Note: the PDK is modified. The flow below ran on IHP SG13G2 with a modified .lib file, in which the cells' delays, pin capacitances and power were randomly rescaled. The results are therefore not those of the original IHP SG13G2. The other PDK files (.lef, .gds, wire RC) are unchanged.

### src/rtl/div_unit_if.sv
// Request/response channel between the execute stage and the iterative divider.
//   req_valid/req_ready : request handshake carrying op, a (dividend), b (divisor)
//   op                  : 00 DIV, 01 DIVU, 10 REM, 11 REMU
//   resp_valid/resp_ready : response handshake carrying result
// master = execute stage (requester), slave = divider (responder).
interface div_unit_if #(
    parameter int WIDTH = 32
);
    logic             req_valid;
    logic             req_ready;
    logic [1:0]       op;
    logic [WIDTH-1:0] a;
    logic [WIDTH-1:0] b;
    logic             resp_valid;
    logic             resp_ready;
    logic [WIDTH-1:0] result;

    modport master (
        output req_valid, op, a, b, resp_ready,
        input  req_ready, resp_valid, result
    );

    modport slave (
        input  req_valid, op, a, b, resp_ready,
        output req_ready, resp_valid, result
    );
endinterface

### src/rtl/div_unit.sv
// Iterative RV32M divider (DIV, DIVU, REM, REMU), radix-2 restoring, one
// quotient bit per clock.
//   clk   : clock, all state updates on posedge
//   rst   : synchronous reset, active-high (clears result too)
//   flush : abort any in-flight op; result is left unchanged
//   bus   : div_unit_if.slave request/response channel
// Divide-by-zero and signed overflow are resolved at accept and respond on the
// next edge; the normal path takes WIDTH iteration cycles after the accept edge.
module div_unit #(
    parameter int WIDTH = 32
) (
    input  logic       clk,
    input  logic       rst,
    input  logic       flush,
    div_unit_if.slave  bus
);
    localparam int CNT_W = $clog2(WIDTH);
    localparam logic [WIDTH-1:0] MIN_NEG = {1'b1, {(WIDTH-1){1'b0}}};

    typedef enum logic [1:0] {S_IDLE, S_CALC, S_DONE} state_t;

    state_t             state_reg;
    logic [CNT_W-1:0]   cnt_reg;
    logic               req_ready_reg;
    logic               resp_valid_reg;
    logic [WIDTH-1:0]   result_reg;
    logic [WIDTH-1:0]   dvd_reg;      // dividend magnitude, shifted out MSB first
    logic [WIDTH-1:0]   dvs_reg;      // divisor magnitude
    logic [WIDTH-1:0]   rem_reg;      // partial remainder (always < dvs after a step)
    logic [WIDTH-1:0]   quo_reg;      // quotient bits collected LSB-in
    logic               is_rem_reg;
    logic               neg_q_reg;
    logic               neg_r_reg;

    // Accept-time decode
    logic             accept;
    logic             op_signed;
    logic             a_neg;
    logic             b_neg;
    logic [WIDTH-1:0] a_abs;
    logic [WIDTH-1:0] b_abs;
    logic             div_zero;
    logic             sgn_ovf;
    logic [WIDTH-1:0] special_result;

    // Iteration datapath
    logic [WIDTH:0]   rem_shift;      // one bit wider so the compare never overflows
    logic             rem_ge;
    logic [WIDTH:0]   rem_step;
    logic [WIDTH-1:0] quo_step;
    logic [WIDTH-1:0] q_final;
    logic [WIDTH-1:0] r_final;

    always_comb begin
        accept    = bus.req_valid & req_ready_reg;
        op_signed = ~bus.op[0];
        a_neg     = op_signed & bus.a[WIDTH-1];
        b_neg     = op_signed & bus.b[WIDTH-1];
        a_abs     = a_neg ? (~bus.a + 1'b1) : bus.a;
        b_abs     = b_neg ? (~bus.b + 1'b1) : bus.b;
        div_zero  = (bus.b == '0);
        sgn_ovf   = op_signed & (bus.a == MIN_NEG) & (bus.b == '1);

        special_result = '0;
        if (div_zero) begin
            special_result = bus.op[1] ? bus.a : '1;
        end else if (sgn_ovf) begin
            special_result = bus.op[1] ? '0 : MIN_NEG;
        end

        rem_shift = {rem_reg, dvd_reg[WIDTH-1]};
        rem_ge    = (rem_shift >= {1'b0, dvs_reg});
        rem_step  = rem_ge ? (rem_shift - {1'b0, dvs_reg}) : rem_shift;
        quo_step  = {quo_reg[WIDTH-2:0], rem_ge};

        q_final = neg_q_reg ? (~quo_step + 1'b1) : quo_step;
        r_final = neg_r_reg ? (~rem_step[WIDTH-1:0] + 1'b1) : rem_step[WIDTH-1:0];
    end

    always_ff @(posedge clk) begin
        if (rst) begin
            state_reg      <= S_IDLE;
            cnt_reg        <= '0;
            req_ready_reg  <= 1'b1;
            resp_valid_reg <= 1'b0;
            result_reg     <= '0;
            dvd_reg        <= '0;
            dvs_reg        <= '0;
            rem_reg        <= '0;
            quo_reg        <= '0;
            is_rem_reg     <= 1'b0;
            neg_q_reg      <= 1'b0;
            neg_r_reg      <= 1'b0;
        end else if (flush) begin
            state_reg      <= S_IDLE;
            req_ready_reg  <= 1'b1;
            resp_valid_reg <= 1'b0;
        end else begin
            case (state_reg)
                S_IDLE: begin
                    if (accept) begin
                        req_ready_reg <= 1'b0;
                        is_rem_reg    <= bus.op[1];
                        neg_q_reg     <= a_neg ^ b_neg;
                        neg_r_reg     <= a_neg;
                        if (div_zero || sgn_ovf) begin
                            result_reg     <= special_result;
                            resp_valid_reg <= 1'b1;
                            state_reg      <= S_DONE;
                        end else begin
                            dvd_reg   <= a_abs;
                            dvs_reg   <= b_abs;
                            rem_reg   <= '0;
                            quo_reg   <= '0;
                            cnt_reg   <= '0;
                            state_reg <= S_CALC;
                        end
                    end
                end
                S_CALC: begin
                    dvd_reg <= {dvd_reg[WIDTH-2:0], 1'b0};
                    rem_reg <= rem_step[WIDTH-1:0];
                    quo_reg <= quo_step;
                    if (cnt_reg == CNT_W'(WIDTH-1)) begin
                        result_reg     <= is_rem_reg ? r_final : q_final;
                        resp_valid_reg <= 1'b1;
                        state_reg      <= S_DONE;
                    end else begin
                        cnt_reg <= cnt_reg + 1'b1;
                    end
                end
                S_DONE: begin
                    if (bus.resp_ready) begin
                        resp_valid_reg <= 1'b0;
                        req_ready_reg  <= 1'b1;
                        state_reg      <= S_IDLE;
                    end
                end
                default: begin
                    state_reg      <= S_IDLE;
                    req_ready_reg  <= 1'b1;
                    resp_valid_reg <= 1'b0;
                end
            endcase
        end
    end

    assign bus.req_ready  = req_ready_reg;
    assign bus.resp_valid = resp_valid_reg;
    assign bus.result     = result_reg;
endmodule
### src/flat_wrapper.sv
// flat-port wrapper written by rule: the top's interface ports become plain ports
module div_unit_flat 
#(
    parameter int WIDTH = 32
)
  (clk, rst, flush, bus_req_valid, bus_op, bus_a, bus_b, bus_resp_ready, bus_req_ready, bus_resp_valid, bus_result);
  div_unit_if #(.WIDTH(WIDTH)) bus_i ();
  input  logic clk;
  input  logic rst;
  input  logic flush;
  input wire logic [$bits(bus_i.req_valid)-1:0] bus_req_valid;
  input wire logic [$bits(bus_i.op)-1:0] bus_op;
  input wire logic [$bits(bus_i.a)-1:0] bus_a;
  input wire logic [$bits(bus_i.b)-1:0] bus_b;
  input wire logic [$bits(bus_i.resp_ready)-1:0] bus_resp_ready;
  output wire logic [$bits(bus_i.req_ready)-1:0] bus_req_ready;
  output wire logic [$bits(bus_i.resp_valid)-1:0] bus_resp_valid;
  output wire logic [$bits(bus_i.result)-1:0] bus_result;
  assign bus_i.req_valid = bus_req_valid;
  assign bus_i.op = bus_op;
  assign bus_i.a = bus_a;
  assign bus_i.b = bus_b;
  assign bus_i.resp_ready = bus_resp_ready;
  assign bus_req_ready = bus_i.req_ready;
  assign bus_resp_valid = bus_i.resp_valid;
  assign bus_result = bus_i.result;
  div_unit #(.WIDTH(WIDTH)) u_core (.clk(clk), .rst(rst), .flush(flush), .bus(bus_i));
endmodule
### config.mk
export PLATFORM = ihp-sg13g2
export DESIGN_NAME = div_unit_flat
export DESIGN_NICKNAME = d
export VERILOG_FILES = /design/src/rtl/div_unit_if.sv /design/src/rtl/div_unit.sv /design/src/flat_wrapper.sv
export SDC_FILE = /design/constraint.sdc
export NUM_CORES = 1
export LEC_CHECK = 0
export ABC_AREA = 1
export BUFFER_PORTS_ARGS = -buffer_cell sg13g2_buf_2
export CAP_MARGIN = 10
export CORE_MARGIN = 20
export CORE_UTILIZATION = 40
export CTS_CLUSTER_SIZE = 5
export DETAILED_ROUTE_END_ITERATION = 16
export GPL_ROUTABILITY_DRIVEN = 0
export LIB_FILES = /design/modified/sg13g2_stdcell_typ_1p20V_25C.lib
export SLEW_MARGIN = 0
export SYNTH_ARGS = -nofsm -noshare
export SYNTH_HDL_FRONTEND = slang
export SYNTH_SLANG_ARGS = --single-unit
### constraint.sdc
create_clock -name clk -period 3.6 [get_ports clk]
set_clock_uncertainty 0.1 [all_clocks]
set_input_delay 0.18 -clock clk [delete_from_list [all_inputs] [get_ports clk]]
set_output_delay 0.18 -clock clk [all_outputs]
set_load 0.05 [all_outputs]
### ihp-sg13g2_excerpts/config.mk
# Some lines of ihp-sg13g2/config.mk
# The design's config.mk overrides what is set with ?=.
export DONT_USE_CELLS += \
sg13g2_lgcp_1 \
sg13g2_sighold \
sg13g2_slgcp_1 \
sg13g2_dfrbp_2
export IO_PLACER_V ?= Metal2
export IO_PLACER_H ?= Metal3
export CORE_MARGIN ?= 17.5
export PLACE_DENSITY ?= 0.65
export MIN_ROUTING_LAYER    ?= Metal2
export MAX_ROUTING_LAYER    ?= Metal5
### ihp-sg13g2_excerpts/tech.lef
# Some lines of ihp-sg13g2/lef/sg13g2_tech.lef
LAYER Metal1
  TYPE ROUTING ;
  DIRECTION HORIZONTAL ;
  PITCH 0.42 ;
  WIDTH 0.16 ;
END Metal1
LAYER Metal2
  TYPE ROUTING ;
  DIRECTION VERTICAL ;
  PITCH 0.48 ;
  WIDTH 0.20 ;
END Metal2
LAYER Metal3
  TYPE ROUTING ;
  DIRECTION HORIZONTAL ;
  PITCH 0.42 ;
  WIDTH 0.20 ;
END Metal3
LAYER Metal4
  TYPE ROUTING ;
  DIRECTION VERTICAL ;
  PITCH 0.48 ;
  WIDTH 0.20 ;
END Metal4
LAYER Metal5
  TYPE ROUTING ;
  DIRECTION HORIZONTAL ;
  PITCH 0.42 ;
  WIDTH 0.20 ;
END Metal5
# Some lines of ihp-sg13g2/lef/sg13g2_stdcell.lef
SITE CoreSite
  CLASS CORE ;
  SIZE 0.48 BY 3.78 ;
END CoreSite
### ihp-sg13g2_excerpts/setRC.tcl
# Some lines of ihp-sg13g2/setRC.tcl
# Resistance in kohm and capacitance in pF, per um of wire. Final timing uses extracted values instead.
set_layer_rc -layer Metal2 -resistance 2.53519E-03 -capacitance 1.69121E-04
set_layer_rc -layer Metal3 -resistance 1.54329E-03 -capacitance 1.82832E-04
set_layer_rc -layer Metal4 -resistance 6.31424E-04 -capacitance 1.66454E-04
set_layer_rc -layer Metal5 -resistance 6.84051E-04 -capacitance 8.57431E-05
set_wire_rc -signal -resistance 2.07259E-03 -capacitance 1.73072E-04
set_wire_rc -clock -resistance 2.48603E-03 -capacitance 1.44812E-04
### ihp-sg13g2_excerpts/modified/cells.lib
/* Modified .lib (not the original IHP SG13G2 values) */
/* Excerpt of the modified library that the flow read. Cells: for some kinds of gate, the type with
   the most instances after synthesis of run 1. Some cells of the worst setup path after synthesis
   of run 1 are included. Delay tables are given for some arcs of that path, cut to the rows and
   columns near its slews and loads. Where several tables fit an arc's edges, the slowest sets its
   delay; tables that set no delay on this path are left out. The other tables are samples, cut to
   their first index points. Everything else is left out. */
/* /design/modified/sg13g2_stdcell_typ_1p20V_25C.lib (modified) */
library (sg13g2_stdcell_typ_1p20V_25C) {
  delay_model : table_lookup;
  capacitive_load_unit (1,pf);
  leakage_power_unit : "1pW";
  time_unit : "1ns";
  voltage_unit : "1V";
  input_threshold_pct_fall : 50;
  input_threshold_pct_rise : 50;
  nom_voltage : 1.2;
  output_threshold_pct_fall : 50;
  output_threshold_pct_rise : 50;
  slew_lower_threshold_pct_fall : 20;
  slew_lower_threshold_pct_rise : 20;
  slew_upper_threshold_pct_fall : 80;
  slew_upper_threshold_pct_rise : 80;
  power_lut_template (POWER_7x7ds1) {
    variable_1 : input_transition_time;
    variable_2 : total_output_net_capacitance;
  }
  lu_table_template (TIMING_DELAY_7x7ds1) {
    variable_1 : input_net_transition;
    variable_2 : total_output_net_capacitance;
  }
  power_lut_template (passive_POWER_7x1ds1) {
    variable_1 : input_transition_time;
  }
  cell (sg13g2_a21oi_1) {
    area : 9.072;
    cell_leakage_power : 107.608;
    pin (Y) {
      direction : "output";
      function : "!((A1*A2)+B1)";
      internal_power () {
        related_pin : "B1";
        rise_power (POWER_7x7ds1) {
          index_1 ("0.0186, 0.0966");
          index_2 ("0.001, 0.0234, 0.039");
          values ( \
            "0.00189611, 0.00227442, 0.00223953", \
            "0.00184585, 0.00206401, 0.00210462" \
          );
        }
      }
    }
    pin (A1) {
      direction : "input";
      capacitance : 0.00265225;
      rise_capacitance : 0.00262761;
      fall_capacitance : 0.00267689;
    }
    pin (A2) {
      direction : "input";
      capacitance : 0.00268355;
      rise_capacitance : 0.00272432;
      fall_capacitance : 0.00264278;
    }
    pin (B1) {
      direction : "input";
      capacitance : 0.0025329;
      rise_capacitance : 0.00259494;
      fall_capacitance : 0.00247086;
    }
  }
  cell (sg13g2_a21oi_2) {
    area : 14.5152;
    pin (Y) {
      direction : "output";
      function : "!((A1*A2)+B1)";
      timing () {
        related_pin : "B1";
        timing_sense : negative_unate;
        timing_type : combinational;
        when : "(A1 * !A2)";
        cell_fall (TIMING_DELAY_7x7ds1) {
          index_1 ("0.0186, 0.0966, 0.174");
          index_2 ("0.001, 0.0468");
          values ( \
            "0.0174353, 0.0643015", \
            "0.0343323, 0.10439", \
            "0.0433207, 0.134312" \
          );
        }
      }
    }
    pin (A1) {
      direction : "input";
      capacitance : 0.00511548;
      rise_capacitance : 0.00506714;
      fall_capacitance : 0.0051638;
    }
    pin (A2) {
      direction : "input";
      capacitance : 0.00535065;
      rise_capacitance : 0.0054308;
      fall_capacitance : 0.0052705;
    }
    pin (B1) {
      direction : "input";
      capacitance : 0.0049633;
      rise_capacitance : 0.00508785;
      fall_capacitance : 0.00483873;
    }
  }
  cell (sg13g2_and2_1) {
    area : 9.072;
    cell_leakage_power : 93.5748;
    pin (X) {
      direction : "output";
      function : "(A*B)";
      timing () {
        related_pin : "A";
        timing_sense : positive_unate;
        timing_type : combinational;
        cell_rise (TIMING_DELAY_7x7ds1) {
          index_1 ("0.0186, 0.0966");
          index_2 ("0.001, 0.0234");
          values ( \
            "0.0636456, 0.129679", \
            "0.0945477, 0.161515" \
          );
        }
      }
    }
    pin (A) {
      direction : "input";
      capacitance : 0.00244086;
      rise_capacitance : 0.0024426;
      fall_capacitance : 0.00243911;
    }
    pin (B) {
      direction : "input";
      capacitance : 0.00243468;
      rise_capacitance : 0.00248592;
      fall_capacitance : 0.00238343;
    }
  }
  cell (sg13g2_buf_1) {
    area : 7.2576;
    cell_leakage_power : 69.4997;
    pin (X) {
      direction : "output";
      function : "A";
    }
    pin (A) {
      direction : "input";
      capacitance : 0.00208232;
      rise_capacitance : 0.00210931;
      fall_capacitance : 0.00205533;
    }
  }
  cell (sg13g2_buf_16) {
    area : 45.36;
    pin (X) {
      direction : "output";
      function : "A";
      timing () {
        related_pin : "A";
        timing_sense : positive_unate;
        timing_type : combinational;
        cell_rise (TIMING_DELAY_7x7ds1) {
          index_1 ("0.0186, 0.0966, 0.174");
          index_2 ("0.001, 0.3744, 0.624");
          values ( \
            "0.0576487, 0.13384, 0.179223", \
            "0.0964183, 0.173839, 0.219126", \
            "0.121567, 0.201064, 0.24615" \
          );
        }
      }
    }
    pin (A) {
      direction : "input";
      capacitance : 0.0156859;
      rise_capacitance : 0.0159489;
      fall_capacitance : 0.0154229;
    }
  }
  cell (sg13g2_dfrbpq_1) {
    area : 48.9888;
    cell_leakage_power : 347.151;
    pin (Q) {
      direction : "output";
      function : "IQ";
      timing () {
        related_pin : "CLK";
        timing_sense : non_unate;
        timing_type : rising_edge;
        cell_rise (TIMING_DELAY_7x7ds1) {
          index_1 ("0.0186, 0.0966");
          index_2 ("0.001, 0.0234");
          values ( \
            "0.207895, 0.294669", \
            "0.257864, 0.345404" \
          );
        }
      }
    }
    pin (CLK) {
      direction : "input";
      capacitance : 0.00235423;
      rise_capacitance : 0.00252395;
      fall_capacitance : 0.00215622;
      internal_power () {
        rise_power (passive_POWER_7x1ds1) {
          index_1 ("0.0186, 0.0966, 0.174");
          values ( \
            "0.0127038, 0.0122596, 0.0122899" \
          );
        }
      }
    }
    pin (D) {
      direction : "input";
      capacitance : 0.00120668;
      rise_capacitance : 0.0011981;
      fall_capacitance : 0.00121526;
    }
    pin (RESET_B) {
      direction : "input";
      capacitance : 0.00432366;
      rise_capacitance : 0.0043321;
      fall_capacitance : 0.00431662;
    }
    ff (IQ,IQN) {
      clear : "RESET_B'";
      clocked_on : "CLK";
      next_state : "D";
    }
  }
  cell (sg13g2_inv_1) {
    area : 5.4432;
    cell_leakage_power : 57.3329;
    pin (Y) {
      direction : "output";
      function : "!(A)";
    }
    pin (A) {
      direction : "input";
      capacitance : 0.00209324;
      rise_capacitance : 0.00213102;
      fall_capacitance : 0.00205547;
    }
  }
  cell (sg13g2_inv_8) {
    area : 18.144;
    pin (Y) {
      direction : "output";
      function : "!(A)";
      timing () {
        related_pin : "A";
        timing_sense : negative_unate;
        timing_type : combinational;
        cell_fall (TIMING_DELAY_7x7ds1) {
          index_1 ("0.0186, 0.0966, 0.174, 0.3294, 0.6408");
          index_2 ("0.001, 0.1872");
          values ( \
            "0.0157777, 0.0715913", \
            "0.030774, 0.116707", \
            "0.0383325, 0.150314", \
            "0.0477393, 0.200586", \
            "0.0603933, 0.274846" \
          );
        }
      }
    }
    pin (A) {
      direction : "input";
      capacitance : 0.016389;
      rise_capacitance : 0.016682;
      fall_capacitance : 0.016096;
    }
  }
  cell (sg13g2_nand2_1) {
    area : 7.2576;
    cell_leakage_power : 77.9958;
    pin (Y) {
      direction : "output";
      function : "!(A*B)";
      internal_power () {
        related_pin : "B";
        rise_power (POWER_7x7ds1) {
          index_1 ("0.0186, 0.0966");
          index_2 ("0.001, 0.0234, 0.039");
          values ( \
            "0.00268541, 0.00288852, 0.00285454", \
            "0.0024754, 0.00270112, 0.00270827" \
          );
        }
      }
    }
    pin (A) {
      direction : "input";
      capacitance : 0.00213559;
      rise_capacitance : 0.00216645;
      fall_capacitance : 0.00210472;
    }
    pin (B) {
      direction : "input";
      capacitance : 0.00220381;
      rise_capacitance : 0.00229106;
      fall_capacitance : 0.00211655;
    }
  }
  cell (sg13g2_nand2_2) {
    area : 10.8864;
    pin (Y) {
      direction : "output";
      function : "!(A*B)";
      timing () {
        related_pin : "A";
        timing_sense : negative_unate;
        timing_type : combinational;
        cell_rise (TIMING_DELAY_7x7ds1) {
          index_1 ("0.0186, 0.0966");
          index_2 ("0.001, 0.0468");
          values ( \
            "0.0190137, 0.0806246", \
            "0.0362439, 0.120297" \
          );
        }
      }
    }
    pin (A) {
      direction : "input";
      capacitance : 0.0041378;
      rise_capacitance : 0.00420632;
      fall_capacitance : 0.00406928;
    }
    pin (B) {
      direction : "input";
      capacitance : 0.00422772;
      rise_capacitance : 0.00440471;
      fall_capacitance : 0.00405072;
    }
  }
  cell (sg13g2_nor2_1) {
    area : 7.2576;
    cell_leakage_power : 50.5833;
    pin (Y) {
      direction : "output";
      function : "!(A+B)";
    }
    pin (A) {
      direction : "input";
      capacitance : 0.00218929;
      rise_capacitance : 0.00216877;
      fall_capacitance : 0.00220981;
    }
    pin (B) {
      direction : "input";
      capacitance : 0.00210172;
      rise_capacitance : 0.00215479;
      fall_capacitance : 0.00204864;
    }
  }
  cell (sg13g2_nor2_2) {
    area : 10.8864;
    pin (Y) {
      direction : "output";
      function : "!(A+B)";
      timing () {
        related_pin : "A";
        timing_sense : negative_unate;
        timing_type : combinational;
        cell_rise (TIMING_DELAY_7x7ds1) {
          index_1 ("0.0186, 0.0966, 0.174");
          index_2 ("0.001, 0.0234");
          values ( \
            "0.0453038, 0.122133", \
            "0.0721373, 0.157433", \
            "0.085779, 0.184839" \
          );
        }
      }
    }
    pin (A) {
      direction : "input";
      capacitance : 0.00417839;
      rise_capacitance : 0.00414547;
      fall_capacitance : 0.00421131;
    }
    pin (B) {
      direction : "input";
      capacitance : 0.00403511;
      rise_capacitance : 0.00414081;
      fall_capacitance : 0.00392941;
    }
  }
  cell (sg13g2_o21ai_1) {
    area : 9.072;
    cell_leakage_power : 87.3816;
    pin (Y) {
      direction : "output";
      function : "!((A1+A2)*B1)";
      timing () {
        related_pin : "A2";
        timing_sense : negative_unate;
        timing_type : combinational;
        cell_rise (TIMING_DELAY_7x7ds1) {
          index_1 ("0.0186, 0.0966");
          index_2 ("0.001, 0.0234");
          values ( \
            "0.0497112, 0.183909", \
            "0.0747128, 0.214193" \
          );
        }
      }
    }
    pin (A1) {
      direction : "input";
      capacitance : 0.00343898;
      rise_capacitance : 0.00353346;
      fall_capacitance : 0.0033445;
    }
    pin (A2) {
      direction : "input";
      capacitance : 0.00340741;
      rise_capacitance : 0.00359809;
      fall_capacitance : 0.00321673;
    }
    pin (B1) {
      direction : "input";
      capacitance : 0.00327382;
      rise_capacitance : 0.00336561;
      fall_capacitance : 0.00318203;
    }
  }
  cell (sg13g2_or2_1) {
    area : 9.072;
    cell_leakage_power : 55.1496;
    pin (X) {
      direction : "output";
      function : "(A+B)";
    }
    pin (A) {
      direction : "input";
      capacitance : 0.00199969;
      rise_capacitance : 0.00199203;
      fall_capacitance : 0.00200733;
    }
    pin (B) {
      direction : "input";
      capacitance : 0.00186067;
      rise_capacitance : 0.00190266;
      fall_capacitance : 0.00181867;
    }
  }
  cell (sg13g2_or4_1) {
    area : 14.5152;
    pin (X) {
      direction : "output";
      function : "(A+B+C+D)";
      timing () {
        related_pin : "D";
        timing_sense : positive_unate;
        timing_type : combinational;
        cell_fall (TIMING_DELAY_7x7ds1) {
          index_1 ("0.0186, 0.0966");
          index_2 ("0.001, 0.0234, 0.039");
          values ( \
            "0.164639, 0.266104, 0.315122", \
            "0.194894, 0.296773, 0.345347" \
          );
        }
      }
    }
    pin (A) {
      direction : "input";
      capacitance : 0.00209616;
      rise_capacitance : 0.00210683;
      fall_capacitance : 0.00208549;
    }
    pin (B) {
      direction : "input";
      capacitance : 0.00202269;
      rise_capacitance : 0.00205112;
      fall_capacitance : 0.00199427;
    }
    pin (C) {
      direction : "input";
      capacitance : 0.00199616;
      rise_capacitance : 0.00203745;
      fall_capacitance : 0.00195487;
    }
    pin (D) {
      direction : "input";
      capacitance : 0.00192965;
      rise_capacitance : 0.00201412;
      fall_capacitance : 0.00184519;
    }
  }
  cell (sg13g2_tiehi) {
    area : 7.2576;
    cell_leakage_power : 29.033;
    pin (L_HI) {
      direction : "output";
      function : "1";
    }
  }
  cell (sg13g2_xnor2_1) {
    area : 14.5152;
    cell_leakage_power : 138.285;
    pin (Y) {
      direction : "output";
      function : "!(A^B)";
      timing () {
        related_pin : "A";
        timing_sense : non_unate;
        timing_type : combinational;
        cell_rise (TIMING_DELAY_7x7ds1) {
          index_1 ("0.0186, 0.0966, 0.174");
          index_2 ("0.001, 0.0234, 0.039");
          values ( \
            "0.0739787, 0.253524, 0.375832", \
            "0.111435, 0.297273, 0.420075", \
            "0.134704, 0.335059, 0.458922" \
          );
        }
      }
    }
    pin (A) {
      direction : "input";
      capacitance : 0.00550935;
      rise_capacitance : 0.00554188;
      fall_capacitance : 0.00547683;
    }
    pin (B) {
      direction : "input";
      capacitance : 0.00498654;
      rise_capacitance : 0.00500742;
      fall_capacitance : 0.00496567;
    }
  }
}
(results with the modified .lib)
The excerpt's cells in the synthesized netlist of run 1
Cells by type: nand2_1 (count 272, area 1974.1 µm²); a21oi_1 (count 218, area 1977.7 µm²); inv_1 (count 199, area 1083.2 µm²); o21ai_1 (count 188, area 1705.5 µm²); dfrbpq_1 (count 171, area 8377.1 µm²); nor2_1 (count 152, area 1103.2 µm²); buf_1 (count 56, area 406.4 µm²); nor2_2 (count 48, area 522.5 µm²); xnor2_1 (count 35, area 508.0 µm²); a21oi_2 (count 30, area 435.5 µm²); buf_16 (count 27, area 1224.7 µm²); nand2_2 (count 24, area 261.3 µm²); and2_1 (count 22, area 199.6 µm²); inv_8 (count 3, area 54.4 µm²); or2_1 (count 3, area 27.2 µm²); or4_1 (count 1, area 14.5 µm²); tiehi (count 1, area 7.3 µm²); other types (19) (count 445, area 5293.2 µm²); total (count 1895, area 25175.4 µm²).

Slew, load and delay along the worst setup path after synthesis of run 1
No wires, ideal clock.

Kind: in2reg. Input arrival: 0.1800 ns.

Arc by arc: nor2_2 (timing arc A to Y, transitions fall to rise, slew at the input 0.0000 ns, fanout 4, load capacitance 0.0100 pF, arc delay 0.0689 ns, arrival at the output 0.2489 ns); nand3_1 (timing arc A to Y, transitions rise to fall, slew at the input 0.0653 ns, fanout 1, load capacitance 0.0033 pF, arc delay 0.0685 ns, arrival at the output 0.3174 ns); buf_4 (timing arc A to X, transitions fall to fall, slew at the input 0.0555 ns, fanout 3, load capacitance 0.0064 pF, arc delay 0.0864 ns, arrival at the output 0.4038 ns); nand2b_2 (timing arc A_N to Y, transitions fall to fall, slew at the input 0.0223 ns, fanout 3, load capacitance 0.0087 pF, arc delay 0.0963 ns, arrival at the output 0.5001 ns); nor2_2 (timing arc B to Y, transitions fall to rise, slew at the input 0.0389 ns, fanout 4, load capacitance 0.0100 pF, arc delay 0.0752 ns, arrival at the output 0.5753 ns); nand3_1 (timing arc A to Y, transitions rise to fall, slew at the input 0.0716 ns, fanout 1, load capacitance 0.0033 pF, arc delay 0.0705 ns, arrival at the output 0.6458 ns); buf_4 (timing arc A to X, transitions fall to fall, slew at the input 0.0565 ns, fanout 3, load capacitance 0.0087 pF, arc delay 0.0886 ns, arrival at the output 0.7344 ns); nor2_2 (timing arc B to Y, transitions fall to rise, slew at the input 0.0240 ns, fanout 2, load capacitance 0.0078 pF, arc delay 0.0616 ns, arrival at the output 0.7960 ns); inv_2 (timing arc A to Y, transitions rise to fall, slew at the input 0.0585 ns, fanout 2, load capacitance 0.0060 pF, arc delay 0.0332 ns, arrival at the output 0.8292 ns); nor2_2 (timing arc B to Y, transitions fall to rise, slew at the input 0.0222 ns, fanout 3, load capacitance 0.0104 pF, arc delay 0.0702 ns, arrival at the output 0.8994 ns); inv_2 (timing arc A to Y, transitions rise to fall, slew at the input 0.0703 ns, fanout 2, load capacitance 0.0060 pF, arc delay 0.0361 ns, arrival at the output 0.9355 ns); nor3_2 (timing arc C to Y, transitions fall to rise, slew at the input 0.0241 ns, fanout 3, load capacitance 0.0095 pF, arc delay 0.0993 ns, arrival at the output 1.0348 ns); (+22 left out); nand3_1 (timing arc A to Y, transitions rise to fall, slew at the input 0.0564 ns, fanout 2, load capacitance 0.0044 pF, arc delay 0.0726 ns, arrival at the output 2.3946 ns); or4_1 (timing arc D to X, transitions fall to fall, slew at the input 0.0625 ns, fanout 1, load capacitance 0.0041 pF, arc delay 0.1956 ns, arrival at the output 2.5902 ns); nand2_2 (timing arc A to Y, transitions fall to rise, slew at the input 0.0533 ns, fanout 3, load capacitance 0.0111 pF, arc delay 0.0425 ns, arrival at the output 2.6327 ns); nand2_2 (timing arc A to Y, transitions rise to fall, slew at the input 0.0362 ns, fanout 1, load capacitance 0.0041 pF, arc delay 0.0368 ns, arrival at the output 2.6694 ns); nand2_2 (timing arc A to Y, transitions fall to rise, slew at the input 0.0303 ns, fanout 1, load capacitance 0.0160 pF, arc delay 0.0428 ns, arrival at the output 2.7122 ns); buf_16 (timing arc A to X, transitions rise to rise, slew at the input 0.0441 ns, fanout 7, load capacitance 0.0965 pF, arc delay 0.0899 ns, arrival at the output 2.8021 ns); inv_8 (timing arc A to Y, transitions rise to fall, slew at the input 0.0398 ns, fanout 1, load capacitance 0.0154 pF, arc delay 0.0248 ns, arrival at the output 2.8270 ns); buf_16 (timing arc A to X, transitions fall to fall, slew at the input 0.0158 ns, fanout 5, load capacitance 0.0495 pF, arc delay 0.0725 ns, arrival at the output 2.8995 ns); o21ai_1 (timing arc B1 to Y, transitions fall to rise, slew at the input 0.0258 ns, fanout 2, load capacitance 0.0188 pF, arc delay 0.0780 ns, arrival at the output 2.9774 ns); inv_8 (timing arc A to Y, transitions rise to fall, slew at the input 0.1861 ns, fanout 7, load capacitance 0.0223 pF, arc delay 0.0522 ns, arrival at the output 3.0297 ns); o21ai_1 (timing arc A2 to Y, transitions fall to rise, slew at the input 0.0389 ns, fanout 1, load capacitance 0.0051 pF, arc delay 0.0810 ns, arrival at the output 3.1106 ns); a21oi_2 (timing arc B1 to Y, transitions rise to fall, slew at the input 0.0757 ns, fanout 1, load capacitance 0.0012 pF, arc delay 0.0301 ns, arrival at the output 3.1407 ns).

Data arrival time: 3.1407 ns. Data required time: 3.3402 ns. Path slack: 0.1994 ns.

(results with the modified .lib)
==> results of run 1 <==
==> layout by cell type (no fill, tap or decap), types with 7 or more instances in the layout <==
cell type | Yosys | final
nor2_1 | 152 | 138
a21o_1 | 22 | 22
tiehi | 1 | 171
nand2_2 | 24 | 69
nand3b_1 | 20 | 20
a21oi_1 | 218 | 212
inv_1 | 199 | 194
nor2_2 | 48 | 62
buf_8 | 47 | 65
xnor2_1 | 35 | 35
inv_2 | 24 | 27
xor2_1 | 23 | 23
nor3_1 | 13 | 12
buf_2 | 14 | 125
inv_4 | 5 | 7
and2_1 | 22 | 22
buf_4 | 14 | 11
nor2b_1 | 7 | 7
nand4_1 | 18 | 18
a21oi_2 | 30 | 36
nor3_2 | 6 | 7
dfrbpq_1 | 171 | 168
o21ai_1 | 188 | 188
dlygate4sd3_1 | 0 | 48
buf_1 | 56 | 306
nand2_1 | 272 | 227
nand2b_1 | 46 | 46
buf_16 | 27 | 18
nand3_1 | 96 | 96
a22oi_1 | 81 | 81
==> cell usage after synthesis (all sizes together) <==
library cell / instances / share of area
nor3: 19 / 0.0086
xor2: 23 / 0.013
nand2: 296 / 0.089
nor2b: 10 / 0.0040
nand4: 18 / 0.0078
and2: 22 / 0.0079
or4: 1 / 0.00058
nor2: 200 / 0.065
dfrbpq: 171 / 0.33
or2: 4 / 0.0015
a21oi: 248 / 0.096
xnor2: 35 / 0.020
nand2b: 48 / 0.018
tiehi: 1 / 0.00029
o21ai: 188 / 0.068
inv: 231 / 0.054
a21o: 22 / 0.011
buf: 158 / 0.12
a22oi: 81 / 0.035
and3: 3 / 0.0015
nand3b: 20 / 0.010
nand3: 96 / 0.035
==> final timing paths <==
kind,endpoint,slack [ps]
setup / recovery,u_core.bus.result[27],-110
hold / removal,u_core.dvd_reg[16],30
setup reg to reg,u_core.bus.result[27],-110
hold reg to reg,u_core.dvs_reg[23],250
==> critical path, delay by kind of cell, from the launching register on <==
kind,cells,cell delay [ps]
DFF,1,260
buffers and inverters,3,240
and+or+nand+nor,40,2670
AOI/OAI and AO/OA,4,270
==> what timing repair did <==
item,in CTS,in global routing
pin swaps,11,52
setup endpoints to repair,19,166
hold buffers,50,1
hold endpoints to repair,55,1
setup buffers,74,63
gates resized for setup,31,72
==> per-stage QoR <==
| stage | setup WS (ps) | utilization | area, sq um |
|---|---|---|---|
| floorplan | 199 | - | 26400 |
| finish | -113 | 0.492 | 30300 |
| detailed placement | -384 | 0.436 | 26800 |
| CTS | -54.9 | 0.485 | 29900 |
| global placement | -241 | 0.436 | 26800 |
| global route | -409 | 0.492 | 30300 |
==> kinds of logic (layout without fill, tap and decap cells) <==
| family | count (synthesis) | in the layout |
|---|---|---|
| xor gates and xnor gates | 58 | 58 |
| AOI/OAI and AO/OA | 539 | 539 |
| DFF | 171 | 171 |
| other | 1 | 171 |
| buffers and inverters | 389 | 806 |
| and+or+nand+nor | 737 | 737 |
==> power groups by stage <==
stage,Combinational (W),Sequential (W),Clock (W)
CTS,0.000753,0.00309,0.00183
global placement,0.000630,0.00311,0
detailed placement,0.000642,0.00312,0
finish,0.000783,0.00309,0.00181
global route,0.000870,0.00309,0.00191
floorplan,0.000495,0.00312,0
==> area by class of cell <==
| class | instances | share of cell area |
|---|---|---|
| multi-input cells | 1334 | 0.416 |
| flip-flops and latches | 171 | 0.277 |
| repair buffers | 515 | 0.167 |
| clock buffers | 60 | 0.0529 |
| inverters | 231 | 0.0462 |
| tie cells | 171 | 0.0409 |
==> metal layers <==
metal	global-route usage	up-vias
Metal5	0	-
Metal2	0.219	6460
Metal4	0.00243	4
Metal3	0.140	386
Metal1	-	7334
==> metrics.cfg, run 1 <==
[die]
placementRows = 65
core_sq_um = 61600
dieArea_sq_um = 84600
die_w_microns = 291
n_tap_cell = 0
chipHeight_microns = 291
boundaryPins = 105
start_util = 0.409

[global_route]
grt_pass1_vias = 14000
grt_pass1_wl_microns = 89200
grt_max_degree = 17
antenna_found_initial = 0
grt-ovfl-total = 0
groute.usage.overall = 0.0882

[cells_and_area]
areaGrowthSynthToFinish_pct = 20.4
seq_area_sq_um = 8380
antenna_cells = 0
fillCellCount = 3676
multi_input_comb_area_sq_um = 12600
drive_gt1_frac = 0.177
instances_no_fill = 2482
nNetsFinal = 2544

[worst_setup_path]
cp_common_cell = nand2_2
worst_ep_required_time_ps = 3720
timing.critical_path.from = u_core.rem_reg[0]
path_class = flop to flop
worstRegToRegCells = 47
start_kind = flop
cp-end-kind = flop
crit_slowest_cell = dfrbpq_2
cp.arrival_ps = 3830
critPathMaxFanout = 8
worstReg2RegStart = u_core.rem_reg[0]
cpPeakStageDelay_ps = 260

[hold_path]
hp-start = bus_a[16]
min_path_cells = 4
hold_path_class = input port to flop

[power]
combPwrFrac = 0.138
p_seq_frac = 0.544
p_leak_nw = 1160
power-per-cell-area_nw_per_um2 = 187
p_sw_w = 0.00107
p_total_w = 0.00568
p_clk_frac = 0.318
p_int_w = 0.00461
p_sw_frac = 0.189
ir_drop_uv = 6020

[sta]
hold_violations = 0
rsz0062_at_grt = true
tightest_slew_ps = 536
post-route-period-util = 1.03
setup_slack_ps = -113
setup_tns_ps = -630
maxSlewHeadroom = 0.786
fin_crit_ps = 3710
final-max-slew-violation-count = 0
finalSetupViolCount = 14
drv_fanout = 1
final.hold.worst_slack_ps = 33.3
max_freq_mhz = 269

[synthesis]
synth-simple-area-share = 0.248
synthesis.instances = 1895
synth_comb_area_leader = simple AND/OR/NAND/NOR gates
yosys.cell_types.count = 36
syn_avg_cell_area_sq_um = 13.3
yosysWarnings = 1
synth_seq_cells = 171
synth_xor_area_frac = 0.0334
synthMuxAreaShare = 0
netlist_area_sq_um = 25200
yosysSeqAreaShare = 0.333
synth-compound-area-share = 0.210

[clock_network]
cts_tree = done
htree_levels = 5
clockRootBuffer = buf_8
cts_buffers = 49
clk_path_buf_depth = 3
cts_sinks = 171
clk_pin_slew_ps = 30
clk_latency_ps = 390

[drt]
wl_per_cell_microns = 23.3
wl_metal2_microns = 30200
first_iter_violations = 788
drc = 0
routed_wirelength_microns = 57800
metal3_length_microns = 25000
drtPass1Iterations = 5
routed_via_density = 5.71
dr_total_vias = 14200
dr.max_layer_used = Metal5
metal4_length_microns = 2520
ant_nets = 0

[status]
violations = fanout limit, setup timing
status = finished, violations left

[run]
drv_cap = 0

[place]
dp.cells = 2289
port_buffers = 104
hpwlAfterDp_microns = 45000

(Power assumes the default switching activity.)
==> run 2: changes to the inputs <==
CORE_UTILIZATION = 44   (was 40)
(results with the modified .lib)
==> metrics.cfg, run 2 (synthesis results as in run 1) <==
[clock_network]
cts_sinks = 171  ; unchanged
cts_buffers = 49  ; unchanged
clk_pin_slew_ps = 30  ; about the same
htree_levels = 5  ; unchanged
clk_path_buf_depth = 3  ; unchanged
clockRootBuffer = buf_8
cts_tree = done
clk_latency_ps = 380  ; about the same

[sta]
post-route-period-util = 1.07  ; +0.0399
setup_tns_ps = -3520  ; -2890 ps
maxSlewHeadroom = 0.722  ; -0.0643
final-max-slew-violation-count = 0  ; unchanged
tightest_slew_ps = 698  ; +161 ps
finalSetupViolCount = 19  ; +5
fin_crit_ps = 3860  ; +144 ps
hold_violations = 0  ; unchanged
drv_fanout = 1  ; unchanged
setup_slack_ps = -256  ; -144 ps
rsz0062_at_grt = true
max_freq_mhz = 259  ; -3.7%

[status]
violations = fanout limit, setup timing
status = finished, violations left

[global_route]
grt_pass1_vias = 13900  ; -0.31%
grt-ovfl-total = 0  ; unchanged
use_metal4 = 0.00243  ; -0.00000286
grt_max_degree = 17  ; unchanged
groute.usage.overall = 0.0969  ; +0.00872
grt_use_metal2 = 0.238  ; +0.0187
antenna_found_initial = 0  ; unchanged
grtUsagemetal3 = 0.156  ; +0.0161
grt_pass1_wl_microns = 89700  ; +0.57%
busiest_layer = Metal2

[cells_and_area]
layout_common_cells = buf_1, nand2_1, a21oi_1
antenna_cells = 0  ; unchanged
areaGrowthSynthToFinish_pct = 21.4
final_common_cell = buf_1
instances_no_fill = 2528  ; +1.9%
drive_gt1_frac = 0.176  ; -0.00124
nNetsFinal = 2590  ; +1.8%

[die]
dieArea_sq_um = 78000  ; -7.9%
die_w_microns = 279  ; -4.0%
start_util = 0.449  ; +0.0405
placementRows = 62  ; -4.6%
core_sq_um = 56000  ; -9.0%
n_tap_cell = 0  ; unchanged
chipHeight_microns = 279  ; -4.0%
boundaryPins = 105  ; unchanged

[drt]
first_iter_violations = 789  ; +0.13%
dr_total_vias = 14300  ; +0.64%
ant_nets = 0  ; unchanged
routed_wirelength_microns = 59400  ; +2.9%
metal4_length_microns = 3350  ; +33%
wl_per_cell_microns = 23.5  ; +1.0%
metal3_length_microns = 25600  ; +2.4%
wl_metal2_microns = 30400  ; +0.70%
drc = 0  ; unchanged
routed_via_density = 5.65  ; -1.2%
drtPass1Iterations = 5  ; unchanged

[worst_setup_path]
cpPeakStageDelay_ps = 250  ; about the same
critPathMaxFanout = 6  ; -2
worstReg2RegStart = u_core.dvs_reg[2]
worstRegToRegCells = 37  ; -21%
rr_endpoint = u_core.bus.result[27]
start_kind = flop
crit_slowest_cell = dfrbpq_2
cp-end-kind = flop
rrSetupSlack_ps = -260  ; -140 ps
path_class = flop to flop
cp_common_cell = buf_1
cp.arrival_ps = 3970  ; +140 ps
crit_family = simple AND/OR/NAND/NOR gates
worst-path-buf-inv = 19  ; +16
worst_ep_required_time_ps = 3720  ; about the same

[hold_path]
hold_end = u_core.state_reg[0]
hold_path_class = input port to flop
hp-start = bus_req_valid
min_path_cells = 5  ; +1

[place]
place_ws_ps = -243  ; +141 ps
port_buffers = 104  ; unchanged
hpwlAfterDp_microns = 45200  ; +0.32%
dp.cells = 2319  ; +1.3%

[power]
power-per-cell-area_nw_per_um2 = 186  ; -0.74%
p_total_w = 0.00569  ; about the same
p_leak_nw = 980  ; -16%
ir_drop_uv = 3260  ; -46%

[run]
drv_cap = 0  ; unchanged

-- run 2: cell types whose count changed in the layout (fill, tap and decap cells not counted), sizes merged --
cell | previous run | this run
dlygate4sd3 | 48 | 52
buf | 525 | 569
dlygate4sd2 | 2 | 0
-- run 2: worst max path at each step --
stage,from,slack (ps),to,cells past startpoint
global placement,bus_b[2],-70,u_core.bus.result[28],44
floorplan,bus_a[1],200,u_core.cnt_reg[1],46
detailed placement,bus_b[2],-240,u_core.bus.result[14],44
finish,u_core.dvs_reg[2],-260,u_core.bus.result[27],37
global route,u_core.rem_reg[0],-560,u_core.bus.result[29],36
CTS,u_core.rem_reg[1],1,u_core.bus.result[31],46
-- run 2: worst min-delay path, cell delays in order --
cell	delay (ps)
buf_2	60
inv_1	30
o21ai_1	50
nand2_1	70
nor3_1	60
-- run 2: metrics by stage --
stage	area, sq um	utilization	hold WS, ps
6_report	30600	0.545	21.6
5_1_grt	30600	0.545	3.65
4_1_cts	29900	0.533	0.624
3_5_place_dp	27000	0.482	240
3_3_place_gp	27000	0.482	238
2_1_floorplan	26400	-	192
-- run 2: final cells by class --
type                       instances  area [sq um]
timing repair buffer             561          5330
inverter                         231          1380
fill                            3242         25500
clock buffer                      60          1600
multi-input combinational       1334         12600
sequential                       171          8380
tie                              171          1240
-- run 2: report_power, final --
part | internal (W) | switching, W
Combinational | 0.000341 | 0.000433
Sequential | 0.00306 | 0.0000292
Clock | 0.00120 | 0.000624
-- run 2: repair_timing --
item | 4_1_cts | 5_1_grt
gates resized for setup | 18 | 74
setup buffers | 45 | 76
endpoints found under the setup margin | 10 | 167
endpoints found under the hold margin | 55 | 1
pin swaps | 8 | 55
hold buffers | 53 | 1
-- run 2: routing by layer --
layer	vias up	share of wire
Metal2	6389	0.51
Metal1	7416	-
Metal5	-	0.0010
Metal4	8	0.056
Metal3	462	0.43
